**src/rtl/rc4_pkg.sv**
```systemverilog
// -----------------------------------------------------------------------------
// rc4_pkg
// Shared definitions for the RC4 decryptor stages (S-memory init, KSA shuffle,
// PRGA/decrypt).
//   ksa_state_t       : state encoding of the key-scheduling swap stage
//   MEM_DEPTH         : number of S-memory entries
//   KEY_BYTES_DEFAULT : default secret-key length in bytes
//   KEY_W_MAX         : widest supported key (8 bytes)
//   keybyte()         : extracts key byte idx from a left-aligned key
// -----------------------------------------------------------------------------
package rc4_pkg;

   localparam int MEM_DEPTH         = 256;
   localparam int KEY_BYTES_DEFAULT = 3;
   localparam int KEY_W_MAX         = 64;

   typedef enum logic [2:0] {
      IDLE,
      RD_I,
      LD_I,
      RD_J,
      LD_J,
      WR_I,
      WR_J,
      DONE
   } ksa_state_t;

   // The key is passed left-aligned in a 64-bit word so byte 0 (the
   // most-significant key byte) always sits at bits 63:56, whatever the
   // actual key length is.
   function automatic logic [7:0] keybyte(input logic [KEY_W_MAX-1:0] key,
                                          input logic [2:0]           idx);
      logic [KEY_W_MAX-1:0] shifted;
      shifted = key << {idx, 3'b000};
      return shifted[KEY_W_MAX-1 -: 8];
   endfunction

endpackage

```
**src/rtl/ksa_shuffle.sv**
```systemverilog
// -----------------------------------------------------------------------------
// ksa_shuffle
// RC4 key-scheduling swap stage. Assumes the S-memory already holds s[i]=i.
// For i = 0..2**ADDR_W-1: j = j + s[i] + key[i mod KEY_BYTES]; swap s[i], s[j].
// Each iteration takes six cycles: read s[i], load it, read s[j], load it,
// write s[i], write s[j]. The memory has a one-cycle read latency.
//
// Ports
//   clk                  : system clock, rising edge
//   rst                  : asynchronous active-high reset, aborts a run
//   start_shuffle        : run request, sampled only in IDLE
//   secret_key           : key, byte 0 is the most-significant byte
//   mem_q                : S-memory read data (one cycle after address)
//   address_shuffle      : S-memory address
//   write_data_shuffle   : S-memory write data
//   write_enable_shuffle : S-memory write strobe (only in WR_I / WR_J)
//   finish_shuffle       : one-cycle done pulse
//   busy                 : high from start acceptance until finish
// -----------------------------------------------------------------------------
module ksa_shuffle
   import rc4_pkg::*;
#(
   parameter int KEY_BYTES = KEY_BYTES_DEFAULT,
   parameter int DATA_W    = 8,
   parameter int ADDR_W    = 8
) (
   input  logic                   clk,
   input  logic                   rst,
   input  logic                   start_shuffle,
   input  logic [8*KEY_BYTES-1:0] secret_key,
   input  logic [DATA_W-1:0]      mem_q,
   output logic [ADDR_W-1:0]      address_shuffle,
   output logic [DATA_W-1:0]      write_data_shuffle,
   output logic                   write_enable_shuffle,
   output logic                   finish_shuffle,
   output logic                   busy
);

   ksa_state_t             state;
   ksa_state_t             state_next;
   logic [ADDR_W-1:0]      i;
   logic [DATA_W-1:0]      j;
   logic [2:0]             kidx;
   logic [DATA_W-1:0]      si;
   logic [DATA_W-1:0]      sj;
   logic [8*KEY_BYTES-1:0] key_reg;

   logic [KEY_W_MAX-1:0]   key_left;
   logic [DATA_W-1:0]      key_byte;
   logic                   last_i;
   logic                   kidx_last;

   assign key_left  = KEY_W_MAX'(key_reg) << (KEY_W_MAX - 8*KEY_BYTES);
   assign key_byte  = DATA_W'(keybyte(key_left, kidx));
   assign last_i    = (i == {ADDR_W{1'b1}});
   // kidx is an explicit wrap counter so non-power-of-2 key lengths work.
   assign kidx_last = (kidx == 3'(KEY_BYTES - 1));

   // ---------------------------------------------------------------- state
   // NOTE: sequential state uses non-blocking assignments so every register
   // samples the pre-edge value of its inputs, independent of block order.
   always_ff @(posedge clk or posedge rst) begin
      if (rst) state <= IDLE;
      else     state <= state_next;
   end

   // ----------------------------------------------------------- next state
   // NOTE: every combinational output gets a default first; a path that left
   // a variable unassigned would infer a latch.
   always_comb begin
      state_next = state;
      unique case (state)
         IDLE:    if (start_shuffle) state_next = RD_I;
         RD_I:    state_next = LD_I;
         LD_I:    state_next = RD_J;
         RD_J:    state_next = LD_J;
         LD_J:    state_next = WR_I;
         WR_I:    state_next = WR_J;
         WR_J:    state_next = last_i ? DONE : RD_I;
         DONE:    state_next = IDLE;
         default: state_next = IDLE;
      endcase
   end

   // ------------------------------------------------------------- datapath
   // NOTE: datapath registers are small and all get a defined reset value, so
   // an aborted run cannot leak a stale j or key into the next one.
   always_ff @(posedge clk or posedge rst) begin
      if (rst) begin
         i       <= '0;
         j       <= '0;
         kidx    <= '0;
         si      <= '0;
         sj      <= '0;
         key_reg <= '0;
      end else begin
         unique case (state)
            IDLE: begin
               if (start_shuffle) begin
                  key_reg <= secret_key;
                  i       <= '0;
                  j       <= '0;
                  kidx    <= '0;
               end
            end
            LD_I: begin
               si <= mem_q;
               j  <= j + mem_q + key_byte;   // wraps mod 2**DATA_W
            end
            LD_J: sj <= mem_q;
            WR_J: begin
               if (!last_i) begin
                  i    <= i + ADDR_W'(1);
                  kidx <= kidx_last ? 3'd0 : kidx + 3'd1;
               end
            end
            default: ;
         endcase
      end
   end

   // -------------------------------------------------------------- outputs
   always_comb begin
      address_shuffle      = '0;
      write_data_shuffle   = '0;
      write_enable_shuffle = 1'b0;
      finish_shuffle       = 1'b0;
      busy                 = 1'b0;
      unique case (state)
         IDLE: ;
         RD_I, LD_I: begin
            address_shuffle = i;
            busy            = 1'b1;
         end
         RD_J, LD_J: begin
            address_shuffle = ADDR_W'(j);
            busy            = 1'b1;
         end
         WR_I: begin
            address_shuffle      = i;
            write_data_shuffle   = sj;
            write_enable_shuffle = 1'b1;
            busy                 = 1'b1;
         end
         WR_J: begin
            address_shuffle      = ADDR_W'(j);
            write_data_shuffle   = si;
            write_enable_shuffle = 1'b1;
            busy                 = 1'b1;
         end
         DONE:    finish_shuffle = 1'b1;
         default: ;
      endcase
   end

endmodule

```
**config.mk**
```make
export PLATFORM = ihp-sg13g2
export DESIGN_NAME = ksa_shuffle
export DESIGN_NICKNAME = d
export VERILOG_FILES = /design/src/rtl/rc4_pkg.sv /design/src/rtl/ksa_shuffle.sv
export SDC_FILE = /design/constraint.sdc
export NUM_CORES = 1
export LEC_CHECK = 0
export ABC_AREA = 1
export BUFFER_PORTS_ARGS = -buffer_cell sg13g2_buf_4
export CAP_MARGIN = 0
export CORE_UTILIZATION = 30
export DETAILED_ROUTE_END_ITERATION = 7
export HOLD_SLACK_MARGIN = 0.1
export SETUP_SLACK_MARGIN = 0.2
export SYNTH_ARGS = -nofsm -noshare
export SYNTH_HDL_FRONTEND = slang
export SYNTH_SLANG_ARGS = --single-unit
export TNS_END_PERCENT = 1
```
**constraint.sdc**
```tcl
create_clock -name clk -period 1.7 [get_ports clk]
set_input_delay 0.17 -clock clk [delete_from_list [all_inputs] [get_ports clk]]
set_output_delay 0.17 -clock clk [all_outputs]
set_load 0.02 [all_outputs]
```
# Yosys cells after proc, flatten, opt, wreduce, memory -nomap -nowiden
# Index checks and enable logic that the tools add are counted.
# word_totals
ff_bits	62
in_bits	35
output_inout_bits	19
wordCells	49
# classes
add_sub_neg	4
n_eq_ne	11
shift	1
mux	16
n_reduce_logical	10
# ops
operator	count
8-bit case mux with 2 select lines	4
64-bit by 6-bit left shift with 64-bit output	1
3-bit case mux with 8 select lines	1
8-bit adder	2
8-bit two-way mux	2
3-bit two-way mux	5
3-bit == test, second input constant	4
3-bit by 2-bit == test with 1-bit output, second input constant	3
8-bit by 1-bit adder with 8-bit output, second input constant	1
8-bit == test, second input constant	1
3-bit case mux with 2 select lines	1
3-bit OR reduction	2
6-bit OR reduction	1
2-bit != test, second input constant	2
2-bit AND reduction	2
2-bit nonzero test	2
3-bit by 1-bit adder with 3-bit output, second input constant	1
3-bit by 1-bit == test with 1-bit output, second input constant	1
3-bit zero test	1
1-bit two-way mux	3
3-bit AND reduction	1
2-bit OR reduction	1

# Longest topological paths before layout
# Gate-level depths: netlist of run 1.
# logic_depth
word_depth	4
ltp_mapped	19
ltp_nobuf	19

# Least setup slack after synthesis of run 1
# Ideal clock, no wire load.
# synth_path
kind	reg-to-reg
startpoint	reg kidx[1]
endpoint	reg j[7]
setup_ns	0.120
arrival_ns	1.338
setup_slack_ns	0.243
stages_incl_launch_ff	20
n_path_buf	0
synth_period_minus_slack_ns	1.457
cell_sequence	dfrbpq_1 inv_4 nor3_2 nand2_1 nand2_1 nand2b_1 nand2_1 nor2_1 o21ai_1 nand2_1 nand2_2 nand2_2 nand2_2 nand2_2 nand2_2 nand2_2 nand2_1 nand2_1 nand3_1 nand2_1
# synth_between
elab_chain_len	3
# synth_lines
element	line_no	text
start: declaration	ksa_shuffle.sv:43	logic [2:0] kidx;
start signal: assignment	ksa_shuffle.sv:114	kidx <= kidx_last ? 3'd0 : kidx + 3'd1;
64-bit by 6-bit left shift with 64-bit output	rc4_pkg.sv:34	shifted = key << {idx, 3'b000};
8-bit adder	ksa_shuffle.sv:108	j <= j + mem_q + key_byte;
8-bit case mux with 2 select lines	ksa_shuffle.sv:97	unique case (state)
end signal: assignment	ksa_shuffle.sv:108	
end: declaration	ksa_shuffle.sv:42	logic [DATA_W-1:0] j;
# Every way passes these cells.
# A chain may end at the register's enable or synchronous reset.

# Worst setup path after layout of run 1
# layout_path
startpoint	reg kidx[0]
endpoint	reg j[7]
# The elaborated chain is that of the path after synthesis.

==> flow_summary_export.csv, run 1 <==
group,metric,value,unit
detailed_routing,wl_metal4,478,um
sta,maxSlewViolCount,0,
sta,fin_tns_setup,0,ns
detailed_routing,drt_first_pass_iters,4,
setup_path,reg2reg_depth,19,
setup_path,r2r_slack,0.12,ns
sta,fin_crit,1.58,ns
power,p_total,0.00501,W
synth,syn_area_per_cell,15.4,um2
sta,rsz0062_at_grt,"true",
clock_network,cts_max_path_buffers,2,
global_routing,gr-usage-all-layers,0.0535,
finish,finish.net_count,567,
setup_path,path_class,"reg -> reg",
floorplan,nWellTaps,0,
synth,synthesis.nets,423,
detailed_routing,wl_metal2,6220,um
status,violations,"fanout limit",
synth,yosysWarnings,1,
sta,hold_ws,0.251,ns
sta,timing.final.ws_setup,0.117,ns
setup_path,critPathMaxStageDelay,0.22,ns
floorplan,initial_core_util,0.312,
finish,largest_register_ffs,24,
sta,hold_viol_final,0,
synth,synth_commonest_cells,"80 x nand2_1, 62 x dfrbpq_1, 61 x o21ai_1, 48 x inv_1, 27 x nor2_1",
detailed_routing,drt_first_iter_violations,135,
synth,synth_area_leaders,"dfrbpq_1 51%, nand2_1 9.7%, o21ai_1 9.3%, mux2_1 6.7%, inv_1 4.4%",
sta,drv_fanout,1,
setup_path,cp_common_cell,"nand2_2",
finish,nFillCells,1129,
detailed_routing,wl,12100,um
global_routing,grt_max_degree,17,
sta,tightest_slew,0.231,ns
clock_network,cts_sinks,62,
finish,final_util,0.439,
clock_network,path_clk_slew,0.03,ns
status,status,"finished with violations",
setup_path,cp-start-kind,"flip-flop",
sta,finalSetupViolCount,0,
setup_path,crit_path_end,"j[7]",
global_routing,grt_overflow,0,
setup_path,cp-end-kind,"flip-flop",
synth,synth.most_common_cell,"nand2_1",
synth,synth_top_area_cell,"dfrbpq_1",
synth,ys_seq_area_frac,0.509,
setup_path,crit_family,"simple AND/OR/NAND/NOR gates",
floorplan,rows,36,
setup_path,startpoint,"kidx[0]",
sta,finalCritPeriodShare,0.931,
floorplan,dieHeight,176,um
placement,dp_hpwl,9180,um
power,ir_worst_vdd,0.0116,V
setup_path,worst_path_max_delay_cell,"dfrbpq_2",
clock_network,cts_buffers,17,
synth,synth_area,5960,um2
floorplan,top_level_ports,54,
floorplan,core_area,19100,um2
finish,n_antenna_cell,0,
synth,postSynthCellCount,388,
setup_path,path_depth,19,
synth,ys_types,23,
clock_network,clock_latency,0.29,ns
setup_path,rr_endpoint,"j[7]",
finish,synthToLayoutAreaGrowth,40.8,%
clock_network,tritoncts,"done",
sta,fin_skew,0.00816,ns
synth,yosys_most_used_dff,"dfrbpq_1",
placement,gp_congestion,0.501,
floorplan,die_w,176,um
detailed_routing,viasPerCell,5.65,
power,power_per_cell_area,597,nW/um2
sta,fmax,0.632,GHz
global_routing,grt_pass1_vias,2995,
synth,ys_seq_elements,62,
power,p_leak,744,nW
placement,port_buffers,53,
clock_network,htreeDepth,4,
detailed_routing,drc,0,
global_routing,grt_pass1_wl,18700,um
setup_path,timing.critical_path.buf_inv,2,
global_routing,antenna_found_initial,0,
synth,synth_top_area_frac,0.509,
floorplan,dieArea,31000,um2
run,drv_cap,0,
sta,relSlewSlack,0.908,
hold_path,hold_path_class,"in -> async",
detailed_routing,dr_total_vias,3004,
finish,drive_gt1_frac,0.197,
clock_network,root_buffer,"buf_8",
setup_path,required,1.87,ns
placement,pre_cts_ws,0.0664,ns
setup_path,cp_cell_sequence,"buf_8, nand2_1, nand3_1, buf_1, nand3_1, nand2_2, nand2_2, o21ai_1, nand2_1, nand2_2, nand2_2, nand2_2, nand2_2, nand2_2, nand2_2, nand2_2, nand2_2, nand3_1, nand2_1",
setup_path,crit_arrival,1.76,ns
setup_path,r2r_start,"kidx[0]",
detailed_routing,metal3_wirelength,5440,um
detailed_routing,ant_nets,0,
detailed_routing,wire_per_inst,22.8,um
setup_path,crit_fanout,8,
-- logic make-up (layout without fill, tap and decap cells) --
| family | count (synthesis) | in the layout | share of synthesized area |
|---|---|---|---|
| muxes | 22 | 22 | 0.0669 |
| DFF | 62 | 62 | 0.509 |
| AOI/OAI and AO/OA | 79 | 79 | 0.123 |
| xor gates and xnor gates | 19 | 19 | 0.0462 |
| and+or+nand+nor | 148 | 148 | 0.198 |
| buffers and inverters | 58 | 202 | 0.0569 |
-- cell usage in the layout (no fill, tap or decap), drive strengths merged --
master | Yosys | routed
a22oi | 1 | 1
a21oi | 14 | 14
xor2 | 13 | 13
buf | 9 | 118
mux2 | 22 | 22
xnor2 | 6 | 6
nand2 | 88 | 88
a21o | 2 | 2
nor2b | 5 | 5
dfrbpq | 62 | 62
a221oi | 1 | 1
and3 | 2 | 2
nor3 | 9 | 9
nor2 | 29 | 29
dlygate4sd3 | 0 | 33
o21ai | 61 | 61
nand3 | 10 | 10
inv | 49 | 51
nand2b | 5 | 5
-- per-layer routing --
metal,global-route usage,vias to the layer above,part of all wire
Metal5,0,-,0
Metal3,0.0879,71,0.45
Metal1,-,1594,-
Metal2,0.130,1339,0.51
Metal4,0.000437,0,0.039
-- stage by stage --
step           cells  cell area (um2)
2_1_floorplan    388             5960
3_3_place_gp     458             6870
3_5_place_dp     458             6870
4_1_cts          516             8220
5_1_grt          532             8400
6_report         532             8400
-- final cells by class --
| type | instances | area, um2 | share of cell area |
|---|---|---|---|
| clock buffer | 17 | 749 | 0.0892 |
| clock inverter | 2 | 10.9 | 0.00130 |
| inverter | 49 | 276 | 0.0328 |
| multi-input combinational | 268 | 2630 | 0.314 |
| sequential | 62 | 3040 | 0.362 |
| timing repair buffer | 134 | 1690 | 0.201 |
-- what timing repair did --
action                                  CTS  global route
pin swaps                                 8            16
hold buffers                             33             0
endpoints found under the setup margin    8            17
hold endpoints to repair                 41             0
resized for setup                         4            18
setup buffers                             6            16
-- how the worst min path moves through the flow --
stage	from	endpoint	depth (start not counted)
after floorplan	sj[2]	sj[2]	2
after detailed placement	sj[5]	sj[5]	2
after global placement	sj[2]	sj[2]	2
final	rst	si[0]	2
after global routing	mem_q[0]	j[0]	4
after CTS	mem_q[0]	j[0]	4
-- power by group --
group	switching (W)	total (W)	internal, W
combinational	0.000501	0.000932	0.000431
sequential	0.0000513	0.00215	0.00209
clock	0.000526	0.00193	0.00141
Power figures use the tool's default switching activity.
==> run 2: changes to the inputs <==
==> constraint.sdc (replaced) <==
create_clock -name clk -period 1.95 [get_ports clk]
set_input_delay 0.195 -clock clk [delete_from_list [all_inputs] [get_ports clk]]
set_output_delay 0.195 -clock clk [all_outputs]
set_load 0.02 [all_outputs]
==> run 2 against run 1 <==
Compared with the run above:
- sequential share of layout area rose by 0.55 points
- critical path depth fell by 1
- clock power fell by 12%
- the run still ends with fanout limit unresolved
- power fell by 14%
- sequential power fell by 13%
==> flow_summary_export.csv, run 2 (synthesis results as in run 1) <==
group,metric,value,unit
sta,drv_fanout,1,
sta,fmax,0.613,GHz
floorplan,die_w,176,um
finish,nFillCells,1159,
status,violations,"fanout limit",
placement,pre_cts_ws,0.227,ns
clock_network,cts_max_path_buffers,2,
sta,fin_crit,1.63,ns
setup_path,cp-end-kind,"flip-flop",
floorplan,dieArea,31000,um2
floorplan,rows,36,
sta,maxSlewViolCount,0,
finish,final_common_cell,"nand2_1",
global_routing,grt_max_degree,17,
placement,port_buffers,53,
setup_path,cp_common_cell,"nand2_2",
placement,dp_hpwl,9250,um
finish,finish.net_count,555,
power,ir_worst_vdd,0.0152,V
sta,hold_viol_final,0,
power,switching_share,0.211,
setup_path,crit_family,"simple AND/OR/NAND/NOR gates",
global_routing,grt_overflow,0,
power,p_leak,743,nW
power,p_int,0.00338,W
status,status,"finished with violations",
detailed_routing,ant_nets,0,
finish,synthToLayoutAreaGrowth,38.6,%
power,p_comb_frac,0.170,
finish,largest_register_ffs,24,
setup_path,reg2reg_depth,18,
clock_network,root_buffer,"buf_8",
detailed_routing,viasPerCell,5.53,
power,seqPwrFrac,0.436,
clock_network,cts_sinks,62,
detailed_routing,drt_first_iter_violations,132,
detailed_routing,dr_total_vias,2878,
setup_path,required,2.13,ns
detailed_routing,drc,0,
detailed_routing,wire_per_inst,23.0,um
sta,timing.final.ws_setup,0.319,ns
setup_path,crit_arrival,1.81,ns
floorplan,nWellTaps,0,
detailed_routing,wl_metal4,367,um
sta,relSlewSlack,0.904,
setup_path,critPathMaxStageDelay,0.20,ns
sta,fin_tns_setup,0,ns
sta,finalCritPeriodShare,0.836,
setup_path,timing.critical_path.buf_inv,2,
global_routing,antenna_found_initial,0,
setup_path,cp_cell_sequence,"inv_4, nor3_2, nand2_1, o21ai_1, buf_2, xnor2_1, xnor2_1, nand2_1, nand2_2, nand2_2, nand2_2, nand2_2, nand2_2, nand2_2, nand2_1, nand2_1, nand3_1, nand2_1",
floorplan,initial_core_util,0.312,
global_routing,grt_pass1_vias,3035,
placement,gp_congestion,0.490,
clock_network,tritoncts,"done",
setup_path,crit_fanout,6,
setup_path,r2r_slack,0.32,ns
clock_network,path_clk_slew,0.03,ns
power,pwr-share-clk,0.393,
sta,tightest_slew,0.242,ns
detailed_routing,metal3_wirelength,5420,um
floorplan,core_area,19100,um2
setup_path,cp-start-kind,"flip-flop",
setup_path,worst_path_max_delay_cell,"dfrbpq_2",
power,power_per_cell_area,519,nW/um2
finish,n_antenna_cell,0,
clock_network,htreeDepth,4,
detailed_routing,drt_first_pass_iters,4,
power,p_total,0.00429,W
setup_path,rr_endpoint,"j[7]",
power,switching_power,0.000903,W
finish,layout_common_cells,"76 x nand2_1, 61 x o21ai_1, 60 x dfrbpq_1",
finish,drive_gt1_frac,0.183,
run,drv_cap,0,
sta,fin_skew,0.00383,ns
clock_network,clock_latency,0.29,ns
global_routing,gr-usage-all-layers,0.0554,
finish,regArea,3040,um2
finish,multi_input_area,2610,um2
clock_network,cts_buffers,17,
setup_path,r2r_start,"kidx[1]",
setup_path,path_class,"reg -> reg",
global_routing,grt_pass1_wl,19200,um
sta,finalSetupViolCount,0,
hold_path,hold_path_class,"in -> async",
floorplan,dieHeight,176,um
detailed_routing,wl,11900,um
floorplan,top_level_ports,54,
sta,rsz0062_at_grt,"true",
detailed_routing,routed.top_layer,"Metal4",
detailed_routing,wl_metal2,6160,um
setup_path,startpoint,"kidx[1]",
==> run 2: changes by cell type in the layout (fill, tap and decap cells not counted) <==
cell      change
buf_1        -10
buf_2         -1
buf_8         -1
dfrbpq_1      +1
dfrbpq_2      -1
inv_1         +1
inv_2         -1
nand2_1       +6
nand2_2       -6
==> run 2: worst max path at each step <==
stage,to,cells after the start,slack [ns]
2_1_floorplan,i[0],1,0.46
3_3_place_gp,j[7],17,0.28
3_5_place_dp,j[7],17,0.23
4_1_cts,j[7],17,0.22
5_1_grt,j[7],19,0.19
6_report,j[7],18,0.32
==> run 2: metal layers <==
layer	track usage	vias to the layer above
Metal1	-	1578
Metal2	0.135	1256
Metal3	0.0898	44
Metal4	0.00204	0
Metal5	0	-
==> run 2: area by class of cell <==
class	instances	area share
inverter	49	0.0331
clock buffer	17	0.0906
timing repair buffer	122	0.191
multi-input combinational	268	0.316
sequential	62	0.368
clock inverter	2	0.00132
==> run 2: stage by stage <==
step | std cells | hold slack, ns | utilization | cell area [um2]
after floorplan | 388 | 0.268 | - | 5960
after global placement | 455 | 0.279 | 0.357 | 6830
after detailed placement | 455 | 0.282 | 0.357 | 6830
after CTS | 507 | 0.204 | 0.425 | 8130
after global routing | 520 | 0.210 | 0.432 | 8270
final | 520 | 0.195 | 0.432 | 8270
==> run 2: power groups by stage <==
stage / clock [W] / combinational, W / sequential (W)
4_1_cts: 0.00171 / 0.000707 / 0.00187
3_5_place_dp: 0 / 0.000659 / 0.00188
3_3_place_gp: 0 / 0.000636 / 0.00188
6_report: 0.00169 / 0.000730 / 0.00187
2_1_floorplan: 0 / 0.000506 / 0.00187
5_1_grt: 0.00177 / 0.000808 / 0.00188
==> run 2: repair_timing <==
item / 4_1_cts / 5_1_grt
hold endpoints to repair: 38 / 0
setup endpoints to repair: 0 / 4
resized for setup: 0 / 12
setup buffers: 0 / 13
hold buffers: 33 / 0
==> run 3: changes to the inputs <==
==> constraint.sdc (replaced) <==
create_clock -name clk -period 1.43 [get_ports clk]
set_input_delay 0.143 -clock clk [delete_from_list [all_inputs] [get_ports clk]]
set_output_delay 0.143 -clock clk [all_outputs]
set_load 0.02 [all_outputs]
==> run 3 against run 2 <==
Compared with the run above:
- clock skew rose by 0.0019 ns
- register-to-register slack got worse by 0.47 ns
- maximum frequency rose by 2.8%
- non-clock buffer count rose by 41
- die area did not move
- largest cell class unchanged
- critical path type unchanged
- flip-flop and latch count did not move
- the run ends with fanout limit, setup timing unresolved
==> flow_summary_export.csv, run 3 (synthesis results as in run 1) <==
group,metric,value,unit
power,ir_worst_vdd,0.0139,V
global_routing,antenna_found_initial,0,
sta,relSlewSlack,0.911,
floorplan,core_area,19100,um2
sta,hold_viol_final,0,
power,seqPwrFrac,0.422,
detailed_routing,ant_nets,0,
floorplan,rows,36,
setup_path,cp_common_cell,"nand2_2",
floorplan,die_w,176,um
power,pwr-share-clk,0.379,
finish,nFillCells,1097,
sta,hold_ws,0.244,ns
finish,regArea,3050,um2
sta,fin_crit,1.59,ns
detailed_routing,wl_metal4,532,um
finish,n_antenna_cell,0,
clock_network,cts_buffers,17,
setup_path,required,1.60,ns
status,violations,"fanout limit, setup timing",
global_routing,grt_pass1_wl,20000,um
clock_network,cts_sinks,62,
finish,drive_gt1_frac,0.232,
finish,layout_common_cells,"65 x nand2_1, 61 x o21ai_1, 59 x buf_1",
power,power_per_cell_area,692,nW/um2
clock_network,clock_latency,0.29,ns
finish,finish.net_count,596,
clock_network,tritoncts,"done",
clock_network,htreeDepth,4,
sta,fmax,0.631,GHz
detailed_routing,wl,12900,um
setup_path,r2r_slack,-0.16,ns
placement,dp_hpwl,9590,um
global_routing,grt_overflow,0,
global_routing,grt_pass1_vias,3128,
power,p_total,0.00605,W
placement,postPlaceCellArea,7180,um2
finish,largest_register_ffs,24,
power,p_comb_frac,0.199,
setup_path,reg2reg_depth,17,
detailed_routing,metal3_wirelength,5600,um
finish,synthToLayoutAreaGrowth,46.5,%
floorplan,initial_core_util,0.312,
clock_network,cts_max_path_buffers,2,
global_routing,gr-usage-all-layers,0.0572,
finish,design_area,8740,um2
detailed_routing,viasPerCell,5.41,
power,switching_share,0.217,
setup_path,crit_arrival,1.75,ns
setup_path,crit_fanout,5,
floorplan,dieHeight,176,um
sta,finalSetupViolCount,4,
sta,rsz0062_at_grt,"true",
power,p_leak,730,nW
floorplan,dieArea,31000,um2
detailed_routing,wl_metal2,6760,um
setup_path,path_class,"reg -> reg",
sta,drv_fanout,1,
placement,port_buffers,53,
finish,multi_input_area,2660,um2
detailed_routing,drt_first_pass_iters,4,
setup_path,cp-start-kind,"flip-flop",
global_routing,grt_max_degree,17,
clock_network,path_clk_slew,0.03,ns
detailed_routing,drc,0,
status,status,"finished with violations",
sta,finalCritPeriodShare,1.11,
setup_path,critPathMaxStageDelay,0.19,ns
setup_path,cp-end-kind,"flip-flop",
detailed_routing,drt_first_iter_violations,113,
sta,fin_tns_setup,-0.399,ns
clock_network,root_buffer,"buf_8",
floorplan,top_level_ports,54,
floorplan,nWellTaps,0,
setup_path,cp_cell_sequence,"nor2_2, buf_1, o21ai_1, o21ai_1, xnor2_1, xnor2_1, nand2_1, nand2_2, nand2_2, nand2_2, nand2_2, nand2_2, nand2_2, nand2_2, nand2_1, nand3_1, nand2_1",
run,drv_cap,0,
placement,gp_congestion,0.496,
hold_path,hold_path_class,"in -> async",
detailed_routing,wire_per_inst,23.0,um
finish,final_util,0.457,
sta,tightest_slew,0.224,ns
sta,fin_skew,0.00576,ns
sta,maxSlewViolCount,0,
finish,final_common_cell,"nand2_1",
power,switching_power,0.00131,W
setup_path,worst_path_max_delay_cell,"dfrbpq_2",
sta,timing.final.ws_setup,-0.156,ns
detailed_routing,dr_total_vias,3035,
power,p_int,0.00474,W
==> run 3: cell count changes in the layout (fill, tap and decap cells not counted), sizes merged <==
cell	change
buf	+40
dlygate4sd3	+1
==> run 3: worst paths after layout <==
check | startpoint | to
worst max register to register | kidx[2] | j[7]
min in group clk | mem_q[0] | j[0]
max in group asynchronous | rst | kidx[2]
worst max-delay path | kidx[2] | j[7]
worst min-delay path | rst | j[7]
worst min register to register | key_reg[17] | key_reg[17]
==> run 3: layer usage <==
metal | share of wire | vias up | track usage
Metal3 | 0.43 | 74 | 0.0923
Metal4 | 0.041 | 0 | 0
Metal5 | 0 | - | 0
Metal1 | - | 1659 | -
Metal2 | 0.52 | 1302 | 0.142
==> run 3: worst max-delay path: cells and delay by family, from the launching register on <==
kind / cells / cell delay [ns]
AND/OR/NAND/NOR: 12 / 0.69
buffers and inverters: 1 / 0.11
AO/OA/AOI/OAI: 2 / 0.22
XOR/XNOR: 2 / 0.27
flip-flops: 1 / 0.19
==> run 3: what timing repair did <==
item,in CTS,in global routing
resized for setup,26,23
setup endpoints to repair,40,56
hold buffers,34,0
setup buffers,5,4
hold endpoints to repair,41,0
pin swaps,7,13
==> run 3: power by group through the flow <==
stage / Sequential, W / Combinational [W] / Clock, W
after floorplan: 0.00256 / 0.000690 / 0
after global placement: 0.00257 / 0.00100 / 0
after detailed placement: 0.00257 / 0.00103 / 0
after CTS: 0.00255 / 0.00117 / 0.00232
after global routing: 0.00256 / 0.00133 / 0.00239
final: 0.00255 / 0.00121 / 0.00229
==> run 3: through the flow <==
| step | std cells | setup WS (ns) |
|---|---|---|
| after floorplan | 388 | -0.0273 |
| after global placement | 499 | -0.0917 |
| after detailed placement | 499 | -0.164 |
| after CTS | 557 | -0.0686 |
| after global routing | 561 | -0.243 |
| final | 561 | -0.156 |
==> run 3: layout make-up <==
cell class                 count  area share
multi-input combinational    268       0.304
clock inverter                 2     0.00125
timing repair buffer         163       0.228
sequential                    62       0.349
inverter                      49      0.0320
clock buffer                  17      0.0857
